File: src/rtl/reg_file_sb_pkg.sv
// Shared defaults and helpers for the register file with scoreboard.
// Holds the default geometry, the address-width function and the hardwired-zero address.
package reg_file_sb_pkg;

    localparam int DEF_WIDTH = 16;
    localparam int DEF_DEPTH = 8;
    localparam int ZERO_ADDR = 0;

    // Smallest r with 2**r >= value; DEPTH is a power of two, so this is exact.
    function automatic int log2(input int value);
        int r;
        r = 0;
        for (int i = 0; i < 31; i++) begin
            if ((1 << i) < value) begin
                r = i + 1;
            end
        end
        return r;
    endfunction

endpackage

File: src/rtl/reg_file_sb_reg.sv
// Generic WIDTH-bit storage cell with load enable and asynchronous active-low clear.
// The top level instantiates one of these per architectural register.
module reg_param #(
    parameter int WIDTH = 16
) (
    input  logic             clk,
    input  logic             rstn,
    input  logic             i_en,
    input  logic [WIDTH-1:0] i_d,
    output logic [WIDTH-1:0] o_q
);

    logic [WIDTH-1:0] r_q;

    always_ff @(posedge clk or negedge rstn) begin
        if (!rstn) begin
            r_q <= '0;
        end else if (i_en) begin
            r_q <= i_d;
        end
    end

    assign o_q = r_q;

endmodule

File: src/rtl/reg_file_sb.sv
// Multi-port register file with write bypass and a per-register pending scoreboard.
// Decode reads operands and reserves destinations; writeback writes data and retires reservations.
module reg_file_sb
    import reg_file_sb_pkg::*;
#(
    parameter int WIDTH    = DEF_WIDTH,
    parameter int DEPTH    = DEF_DEPTH,
    parameter int NRD      = 2,
    parameter bit ZERO_REG = 1'b0,
    localparam int AW      = log2(DEPTH)
) (
    input  logic                 clk,
    input  logic                 rstn,
    input  logic                 wr,
    input  logic [AW-1:0]        waddr,
    input  logic [WIDTH-1:0]     wdata,
    input  logic [NRD*AW-1:0]    raddr,
    output logic [NRD*WIDTH-1:0] rdata,
    output logic [NRD-1:0]       rbusy,
    input  logic                 rsv,
    input  logic [AW-1:0]        rsv_addr,
    output logic                 rsv_ok,
    input  logic                 flush,
    output logic [AW:0]          pend_cnt
);

    logic [WIDTH-1:0] w_regQ [DEPTH];
    logic [DEPTH-1:0] r_pend;
    logic [AW:0]      r_pendCnt;

    logic w_rsvZero;
    logic w_rsvPend;
    logic w_rsvWrHit;
    logic w_set;
    logic w_inc;
    logic w_clr;

    genvar g;

    for (g = 0; g < DEPTH; g++) begin : gen_regs
        logic w_en;
        assign w_en = wr && (waddr == AW'(g)) && !(ZERO_REG && (g == ZERO_ADDR));
        reg_param #(.WIDTH(WIDTH)) u_reg (
            .clk  (clk),
            .rstn (rstn),
            .i_en (w_en),
            .i_d  (wdata),
            .o_q  (w_regQ[g])
        );
    end

    // A same-cycle write to the read address forwards wdata and hides the pending bit.
    for (g = 0; g < NRD; g++) begin : gen_rd
        logic [AW-1:0] w_addr;
        logic          w_hit;
        logic          w_zero;
        assign w_addr = raddr[g*AW +: AW];
        assign w_hit  = wr && (waddr == w_addr);
        assign w_zero = ZERO_REG && (w_addr == AW'(ZERO_ADDR));
        assign rdata[g*WIDTH +: WIDTH] = (!rstn || w_zero) ? '0 :
                                         w_hit             ? wdata : w_regQ[w_addr];
        assign rbusy[g] = rstn && r_pend[w_addr] && !w_hit;
    end

    assign w_rsvZero  = ZERO_REG && (rsv_addr == AW'(ZERO_ADDR));
    assign w_rsvPend  = r_pend[rsv_addr];
    assign w_rsvWrHit = wr && (waddr == rsv_addr);
    assign rsv_ok     = rstn && rsv && !flush && (w_rsvZero || !w_rsvPend || w_rsvWrHit);

    // Re-reserving an already pending register keeps both the bit and the count as they are.
    assign w_set = rsv_ok && !w_rsvZero;
    assign w_inc = w_set && !w_rsvPend;
    assign w_clr = wr && r_pend[waddr] && !(w_set && (rsv_addr == waddr));

    always_ff @(posedge clk or negedge rstn) begin
        if (!rstn) begin
            r_pend    <= '0;
            r_pendCnt <= '0;
        end else if (flush) begin
            r_pend    <= '0;
            r_pendCnt <= '0;
        end else begin
            if (w_clr) begin
                r_pend[waddr] <= 1'b0;
            end
            if (w_set) begin
                r_pend[rsv_addr] <= 1'b1;
            end
            if (w_inc && !w_clr) begin
                r_pendCnt <= r_pendCnt + (AW+1)'(1);
            end else if (!w_inc && w_clr) begin
                r_pendCnt <= r_pendCnt - (AW+1)'(1);
            end
        end
    end

    assign pend_cnt = r_pendCnt;

endmodule

File: config.mk
export PLATFORM = ihp-sg13g2
export DESIGN_NAME = reg_file_sb
export DESIGN_NICKNAME = d
export VERILOG_FILES = /design/src/rtl/reg_file_sb_pkg.sv /design/src/rtl/reg_file_sb_reg.sv /design/src/rtl/reg_file_sb.sv
export SDC_FILE = /design/constraint.sdc
export NUM_CORES = 1
export LEC_CHECK = 0
export BUFFER_PORTS_ARGS = -buffer_cell sg13g2_buf_4
export CORE_UTILIZATION = 51
export CTS_CLUSTER_SIZE = 4
export DETAILED_ROUTE_END_ITERATION = 12
export PLACE_DENSITY_LB_ADDON = 0.15
export SLEW_MARGIN = 20
export SYNTH_ARGS = -nofsm -noshare
export SYNTH_HDL_FRONTEND = slang
export SYNTH_SLANG_ARGS = --single-unit
File: constraint.sdc
create_clock -name clk -period 1.7 [get_ports clk]
set_clock_uncertainty 0.15 [all_clocks]
set_input_delay 0.34 -clock clk [delete_from_list [all_inputs] [get_ports clk]]
set_output_delay 0.34 -clock clk [all_outputs]
set_load 0.01 [all_outputs]
==> metrics.yaml, run 1 <==
outcome: "complete, but fails checks"
violations: "max-fanout violations, negative setup slack"
synth_area_per_cell_um2: 22.4
critPathMaxStageDelay_ps: 140
crit_end: "rdata[8]"
drc: 0
diodes: 0
slew_violations: 0
register_area_um2: 6980
drtPass1Iterations: 4
period_share: 1.01
drive_above_1_share: 0.400
setup_violations: 3
muxShareOfSynthArea: 0.347
gp_congestion: 0.484
antenna_found_initial: 0
hold_path_class: "in -> reg"
cts_buffer_depth: 3
period_needed_ps: 1720
powerDensity_nw_per_um2: 586
critical_path_class: "in -> out"
power_mw: 11.7
routed_via_density: 6.99
synthXorXnorAreaFrac: 0.0116
rsz0062_at_grt: "true"
core_um2: 28400
vdd_drop_max_uv: 6740
r2r_slack_ps: 110
crit_chain: "buf_4, xnor2_1, nand4_1, buf_4, buf_16, buf_16, nor2_2, a21oi_2, and2_1, buf_8"
clk_latency_ps: 370
cp_max_fo: 8
setup.worst_path.start: "raddr[1]"
initial_core_util: 0.526
die_area_um2: 42500
yosys_register_bits: 140
timing.slew.headroom: 0.901
worst_setup_path_end_kind: "output port"
top_level_ports: 72
rr_worst_depth: 10
grt_max_degree: 17
cp-start-kind: "primary input"
synth_comb_area_leader: "multiplexers"
fin_nets: 922
dieHeight_um: 206
h-tree-depth: 5
maxCapViolations: 0
setup_tns_ps: -38.9
pre_cts_ws_ps: -190
fillCellCount: 1155
utilization: 0.703
synth_compound_area_frac: 0.0518
slowest_stage: "buf_4"
setup_ws_ps: -23.4
synth_cells: 669
ys_seq_area_frac: 0.458
critPathTopFamily: "buffers and inverters"
syn_to_final_growth_pct: 33.6
worst_r2r_endpoint: "pend_cnt[2]"
cp.arrival_ps: 1230
tightest_slew_ps: 249
grt_pass1_wl_mm: 48.8
path_depth: 10
synth_top_area_frac: 0.458
synth_area_leaders: "dfrbpq_1, mux4_1, mux2_1, a21oi_1, buf_1"
synth_cell_type_count: 25
core.rowCount: 44
whs_ps: 38.0
cp.buffers_inverters: 5
cts_buffers: 49
most-common-layout-cells: "mux2_1, buf_1, buf_8, dfrbpq_1, mux4_1"
layout_commonest_cell: "mux2_1"
route.final.wire_length_mm: 33.0
synth_top_cell_by_area: "dfrbpq_1"
grt_overflow_total: 0
drv_fanout: 1
multiInputGateArea_um2: 7850
cts_tree: "done"
grt_util_all_layers: 0.102
first_iter_violations: 342
dieWidth_um: 206
tap-cell-count: 0
grt_pass1_vias: 6546
post_drt_wl_per_cell_um: 36.7
fmax_ghz: 0.580
crit_required_ps: 1210
root_buffer: "buf_8"
yosys_warnings: 1
cts.sink_count: 140
synth_simple_gate_area_frac: 0.0847
worst_r2r_startpoint: "r_pend[6]"
num_vias: 6286
p_leak_nw: 739
wl_metal2_mm: 17.7
post_synth_instance_area_um2: 15000
finalHoldViolations: 0
postRouteAntennaNets: 0
metal4_length_um: 866
syn_nets: 702
place_hpwl_mm: 23.4
clk_pin_slew_ps: 30
io_buffers: 71
dr_wl_metal3_mm: 14.4
area by class of cell:
type / count / share of cell area
clock buffer: 49 / 0.0753
clock inverter: 12 / 0.00327
inverter: 3 / 0.000817
multi-input combinational: 447 / 0.393
sequential: 140 / 0.349
timing repair buffer: 248 / 0.178
logic make-up (layout without fill, tap and decap cells):
kind of cell    after synthesis  after routing
mux                         209            209
simple gates                142            142
flops                       140            140
compound gates               84             84
buf+inv                      82            312
xor+xnor                     12             12
repair_timing:
| item | 4_1_cts | 5_1_grt |
|---|---|---|
| hold endpoints to repair | 3 | 0 |
| setup buffers | 9 | 21 |
| hold buffers | 1 | 0 |
| pin swaps | 13 | 27 |
| resized for setup | 64 | 149 |
| endpoints found under the setup margin | 34 | 36 |
tightest hold or removal path, cell delays in order:
cell     delay [ps]
buf_4            70
nand2_1          50
o21ai_1          50
synth_stat cells:
cell        n
xnor2_1     9
a21oi_1    70
a21o_1      2
nand2b_1    4
nand3b_1    3
inv_1       3
mux4_1     70
xor2_1      3
buf_8       4
nand4_1     3
and2_1     34
or4_1       1
nor4_2      1
nor2_1     37
nand3_1     7
buf_1      61
mux2_1    139
buf_4       3
buf_2      11
nor2b_1    40
and3_1      6
a221oi_1    1
nand2_1     6
o21ai_1    11
dfrbpq_1  140
power breakdown:
part	switching, mW	total [mW]	internal (mW)
sequential	0.337	5.69	5.35
clock	1.24	4.05	2.81
combinational	0.696	1.98	1.28
worst min path at each step:
stage	endpoint	slack, ps	startpoint	cells after the start
floorplan	r_pend[3]	150	r_pend[3]	2
global placement	gen_regs[6].u_reg.o_q[1]	170	gen_regs[6].u_reg.o_q[1]	1
detailed placement	gen_regs[0].u_reg.o_q[11]	170	gen_regs[0].u_reg.o_q[11]	1
CTS	r_pend[3]	20	rsv_addr[1]	3
global route	r_pend[3]	20	rsv_addr[1]	3
finish	r_pend[3]	40	rsv_addr[1]	3
layer usage:
layer | GRT usage | vias to the layer above | share of wire
Metal1 | - | 3084 | -
Metal2 | 0.253 | 3073 | 0.54
Metal3 | 0.161 | 129 | 0.44
Metal4 | 0.00136 | 0 | 0.026
Metal5 | 0 | - | 0
stage by stage:
| step | area (um^2) | instances |
|---|---|---|
| 2_1_floorplan | 15000 | 669 |
| 3_3_place_gp | 17000 | 809 |
| 3_5_place_dp | 17000 | 809 |
| 4_1_cts | 19000 | 880 |
| 5_1_grt | 20000 | 899 |
| 6_report | 20000 | 899 |
sequential cells by signal, summed over array words and instances (netlist names):
signal	cells
r_pend	8
gen_regs.u_reg.o_q	128
pend_cnt	4
(Power assumes the default switching activity.)
==> inputs of run 2 (changes only) <==
GPL_TIMING_DRIVEN = 0   (was unset)
SETUP_SLACK_MARGIN = 0.05   (was unset)
clock period = 1.4 ns   (was 1.7 ns; I/O delays follow)
==> run 2 against run 1 <==
The flow still finishes with violations (max-fanout violations, negative setup slack). Critical endpoint is now rsv_ok. Routed wire length is 23% higher. Die area did not move. Setup slack got worse by 360 ps. First-iteration DRC count rose by 30%. Highest routed layer is now Metal5. Via count rose by 7.6%. Power up 23%. Largest power group unchanged. Cell area is 3.2% higher. Critical path depth is 4 lower. Sequential power rose by 21%.
==> metrics.yaml, run 2 (synthesis gave the netlist of run 1 again) <==
pwr-share-seq: 0.477  # -0.008
tap-cell-count: 0  # unchanged
root_buffer: "buf_8"
route.final.wire_length_mm: 40.6  # +23%
multiInputGateArea_um2: 7840  # -0.21%
critical_path_class: "reg -> out"
hold_path_class: "in -> async"
wl_metal2_mm: 20.7  # +17%
period_share: 1.27
syn_to_final_growth_pct: 37.9
routed_via_density: 7.42  # +6.1%
metal4_length_mm: 1.80  # +110%
switching_share: 0.200  # +0.00609
antenna_found_initial: 0  # unchanged
cts.sink_count: 140  # unchanged
setup_ws_ps: -381  # -357 ps
setup_violations: 47  # +44
dieHeight_um: 206  # unchanged
layout_commonest_cell: "mux2_1"
drc: 0  # unchanged
cts_tree: "done"
grt_max_degree: 17  # unchanged
p_leak_nw: 724  # -2.0%
grt_overflow_total: 0  # unchanged
grt_pass1_wl_mm: 58.6  # +20%
largest_register_ffs: 128  # unchanged
worst_r2r_startpoint: "r_pend[7]"
postRouteAntennaNets: 0  # unchanged
stdcell_count: 911  # +1.3%
setup.worst_path.start: "r_pend[6]"
finalHoldViolations: 0  # unchanged
p_int_mw: 11.5  # +22%
drv_fanout: 1  # unchanged
grt_util_all_layers: 0.127  # +0.0256
initial_core_util: 0.526  # unchanged
io_buffers: 43  # -39%
drtPass1Iterations: 4  # unchanged
drive_above_1_share: 0.390  # -0.0108
fin_nets: 934  # +1.3%
core_um2: 28400  # unchanged
worst_r2r_endpoint: "pend_cnt[3]"
powerDensity_nw_per_um2: 699  # +19%
cts_buffers: 49  # unchanged
clk_latency_ps: 370  # about the same
cp.arrival_ps: 1350  # +120 ps
worst_setup_path_end_kind: "output port"
num_vias: 6761  # +7.6%
fmax_ghz: 0.562
die_area_um2: 42500  # unchanged
tightest_slew_ps: 268  # +18.8 ps
slew_violations: 0  # unchanged
whs_ps: 15.3  # -22.7 ps
outcome: "complete, but fails checks"
timing.slew.headroom: 0.893  # -0.00751
place_hpwl_mm: 28.2  # +21%
cts_buffer_depth: 3  # unchanged
core.rowCount: 44  # unchanged
most-common-layout-cells: "mux2_1, dfrbpq_1, buf_1"
cp-start-kind: "register"
dieWidth_um: 206  # unchanged
cp_max_fo: 2  # -6
fillCellCount: 1098  # -4.9%
post_drt_wl_per_cell_um: 44.6  # +22%
first_iter_violations: 444  # +30%
crit_required_ps: 970  # -240 ps
rr_worst_depth: 9  # -1
register_area_um2: 6950  # -0.52%
violations: "max-fanout violations, negative setup slack"
place_inst: 793  # -2.0%
gp_congestion: 0.479  # -1.0%
p_switching_mw: 2.89  # +27%
h-tree-depth: 5  # unchanged
diodes: 0  # unchanged
vdd_drop_max_uv: 6050  # -10%
dr_wl_metal3_mm: 18.0  # +25%
rsz0062_at_grt: "true"
grt_pass1_vias: 7021  # +7.3%
combPwrFrac: 0.178  # +0.009
top_level_ports: 72  # unchanged
setup_tns_ps: -10510  # -10470 ps
clk_pin_slew_ps: 30  # about the same
maxCapViolations: 0  # unchanged
period_needed_ps: 1780
crit_end: "rsv_ok"
r2r_slack_ps: -210  # -320 ps
power_frac_clock: 0.345  # about the same
run 2: layout make-up:
type / count / area share
buffer: 77 / 0.0678
clock buffer: 49 / 0.0729
clock inverter: 12 / 0.00317
inverter: 3 / 0.000792
multi-input combinational: 447 / 0.380
sequential: 140 / 0.337
timing repair buffer: 183 / 0.139
run 2: how the worst min path moves through the flow:
stage	startpoint	end	slack (ps)	cells past startpoint
2_1_floorplan	r_pend[3]	r_pend[3]	150	2
3_3_place_gp	gen_regs[4].u_reg.o_q[0]	gen_regs[4].u_reg.o_q[0]	170	1
3_5_place_dp	gen_regs[0].u_reg.o_q[2]	gen_regs[0].u_reg.o_q[2]	170	1
4_1_cts	wdata[7]	gen_regs[3].u_reg.o_q[7]	2	2
5_1_grt	rstn	gen_regs[2].u_reg.o_q[15]	-0.06	2
6_report	rstn	gen_regs[3].u_reg.o_q[15]	20	2
run 2: metrics by stage:
stage	area, um^2	setup WS [ps]	total power [mW]	util
2_1_floorplan	15600	-137	8.23	-
3_3_place_gp	16300	-1100	8.77	0.573
3_5_place_dp	16900	-1070	8.93	0.593
4_1_cts	20200	-302	14.2	0.711
5_1_grt	20600	-427	14.8	0.726
6_report	20600	-381	14.4	0.726
run 2: metal layers:
| metal | global-route usage | part of all wire | vias to the layer above |
|---|---|---|---|
| Metal5 | 0 | 0.000074 | - |
| Metal4 | 0.00543 | 0.044 | 2 |
| Metal2 | 0.315 | 0.51 | 3421 |
| Metal1 | - | - | 3111 |
| Metal3 | 0.200 | 0.44 | 227 |
run 2: repair_timing:
| action | in CTS | in global routing |
|---|---|---|
| cloned | 0 | 0 |
| endpoints found under the hold margin | 34 | 0 |
| endpoints found under the setup margin | 113 | 70 |
| hold buffers | 19 | 0 |
| setup buffers | 33 | 17 |
| pin swaps | 14 | 17 |
| resized for setup | 239 | 54 |
run 2: worst max-delay path, cell delays in order (launching register included):
cell and delay (ps):
dfrbpq_2 180, mux2_1 110, a221oi_1 240, and2_2 180, a21o_1 100, buf_8 80, buf_8 60
run 2: power by group through the flow:
stage	Clock, mW	Combinational, mW	Sequential, mW
finish	4.97	2.56	6.87
CTS	4.92	2.46	6.84
global route	5.14	2.69	6.93
floorplan	0	1.53	6.70
detailed placement	0	2.10	6.83
global placement	0	1.98	6.79
==> inputs of run 3 (changes only) <==
clock period = 2.2 ns   (was 1.4 ns; I/O delays follow)
==> run 3 against run 2 <==
Setup slack improved by 460 ps. Sequential share of layout area rose by 3.2 points. Via count fell by 4.9%. Critical endpoint is now rdata[18]. Register-to-register slack better by 440 ps. The run ends with max-fanout violations unresolved. Highest routed layer unchanged. Core utilization down 7.1 points. Cell area shrank 9.8%. Flip-flop and latch count stayed put.
==> metrics.yaml, run 3 (synthesis gave the netlist of run 1 again) <==
outcome: "complete, but fails checks"
violations: "max-fanout violations"
critical_path_class: "in -> out"
die_area_um2: 42500  # unchanged
dieWidth_um: 206  # unchanged
cts_buffers: 49  # unchanged
fmax_ghz: 0.471
grt_pass1_vias: 6682  # -4.8%
clk_latency_ps: 380  # about the same
core.rowCount: 44  # unchanged
cts_buffer_depth: 3  # unchanged
h-tree-depth: 5  # unchanged
fin_nets: 895  # -4.2%
crit_required_ps: 1610  # +640 ps
drive_above_1_share: 0.206  # -0.183
cts_tree: "done"
initial_core_util: 0.526  # unchanged
top_level_ports: 72  # unchanged
post_drt_wl_per_cell_um: 43.3  # -2.8%
largest_register_ffs: 128  # unchanged
most-common-layout-cells: "dfrbpq_1, mux2_1, buf_1"
cts_hold_buf: 0  # -19
setup_tns_ps: 0  # +10510 ps
p_leak_nw: 789  # +9.0%
clk_pin_slew_ps: 20  # about the same
route.final.wire_length_mm: 37.8  # -6.9%
vdd_drop_max_uv: 7760  # +28%
antenna_found_initial: 0  # unchanged
rsz0062_at_grt: "true"
hold_path_class: "in -> reg"
grt_max_degree: 17  # unchanged
period_share: 0.965
critPathTopFamily: "buffers and inverters"
drv_fanout: 1  # unchanged
routed_via_density: 7.37  # -0.67%
cp.arrival_ps: 1530  # +180 ps
timing.slew.headroom: 0.846  # -0.0468
io_buffers: 43  # unchanged
fillCellCount: 1263  # +15%
cp-start-kind: "primary input"
setup_violations: 0  # -100%
finalHoldViolations: 0  # unchanged
cp.buffers_inverters: 6  # +4
slew_violations: 0  # unchanged
place_hpwl_mm: 27.5  # -2.5%
cp_max_fo: 8  # +6
num_vias: 6428  # -4.9%
root_buffer: "buf_8"
syn_to_final_growth_pct: 24.4
crit_chain: "buf_2, buf_4, xnor2_1, nand4_1, buf_2, buf_8, buf_16, nor2_1, a21oi_1, and2_1, buf_4"
grt_overflow_total: 0  # unchanged
power_mw: 8.85  # -39%
critPathMaxStageDelay_ps: 160  # -80 ps
slowest_stage: "buf_2"
tap-cell-count: 0  # unchanged
period_needed_ps: 2120
first_iter_violations: 407  # -8.3%
cts.sink_count: 140  # unchanged
powerDensity_nw_per_um2: 476  # -32%
core_um2: 28400  # unchanged
drtPass1Iterations: 5  # +1
layout_commonest_cell: "dfrbpq_1"
worst_setup_path_end_kind: "output port"
grt_pass1_wl_mm: 54.8  # -6.6%
maxCapViolations: 0  # unchanged
drc: 0  # unchanged
grt_util_all_layers: 0.119  # -0.00805
postRouteAntennaNets: 0  # unchanged
diodes: 0  # unchanged
tightest_slew_ps: 386  # +117 ps
dieHeight_um: 206  # unchanged
gp_congestion: 0.477  # -0.42%
-- run 3: worst register-to-register path: cells and delay by family, from the launching register on --
family,cells,stage delay [ps]
flops,1,220
simple gates,2,260
compound gates,3,370
buf+inv,9,680
mux,1,140
-- run 3: layer usage --
metal	up-vias	wire length, um	GRT usage
Metal1	3034	-	-
Metal2	3097	18500	0.287
Metal3	291	16600	0.187
Metal4	6	2630	0.0140
Metal5	-	29	0
-- run 3: final cells by class --
type	count	area [um^2]	share of cell area
Buffer	78	851	0.0457
Clock buffer	49	1500	0.0808
Clock inverter	12	65.3	0.00351
Inverter	3	16.3	0.000878
Multi-Input combinational cell	447	7490	0.403
Sequential cell	140	6860	0.369
Timing Repair Buffer	143	1820	0.0979
-- run 3: path summary, 6_finish.rpt --
check	cells after the start	from	slack [ps]	end
min	4	flush	110	r_pend[0]
max	11	waddr[1]	80	rdata[18]
max in group asynchronous	4	rstn	1030	gen_regs[1].u_reg.o_q[8]
min in group asynchronous	2	rstn	180	gen_regs[6].u_reg.o_q[15]
max reg2reg	15	r_pend[6]	230	pend_cnt[2]
min reg2reg	1	gen_regs[5].u_reg.o_q[11]	180	gen_regs[5].u_reg.o_q[11]
-- run 3: timing repair --
item,4_1_cts,5_1_grt
setup buffers,16,8
setup endpoints to repair,45,35
resized for setup,86,50
pin swaps,3,5
-- run 3: report_power, final --
group | internal (mW) | switching (mW) | total [mW]
logic | 0.860 | 0.506 | 1.37
clock network | 2.17 | 0.975 | 3.15
registers | 4.08 | 0.259 | 4.34
total | 7.11 | 1.74 | 8.85
-- run 3: through the flow --
stage          hold slack (ps)  setup slack (ps)  cells  instance area, um^2  utilization
3_5_place_dp               172              -588    790                16200        0.568
3_3_place_gp               168              -643    712                15600        0.548
5_1_grt                    105              30.1    872                18600        0.655
6_report                   114              77.1    872                18600        0.655
4_1_cts                    104              18.2    866                18200        0.640
2_1_floorplan              151               154    669                15000            -
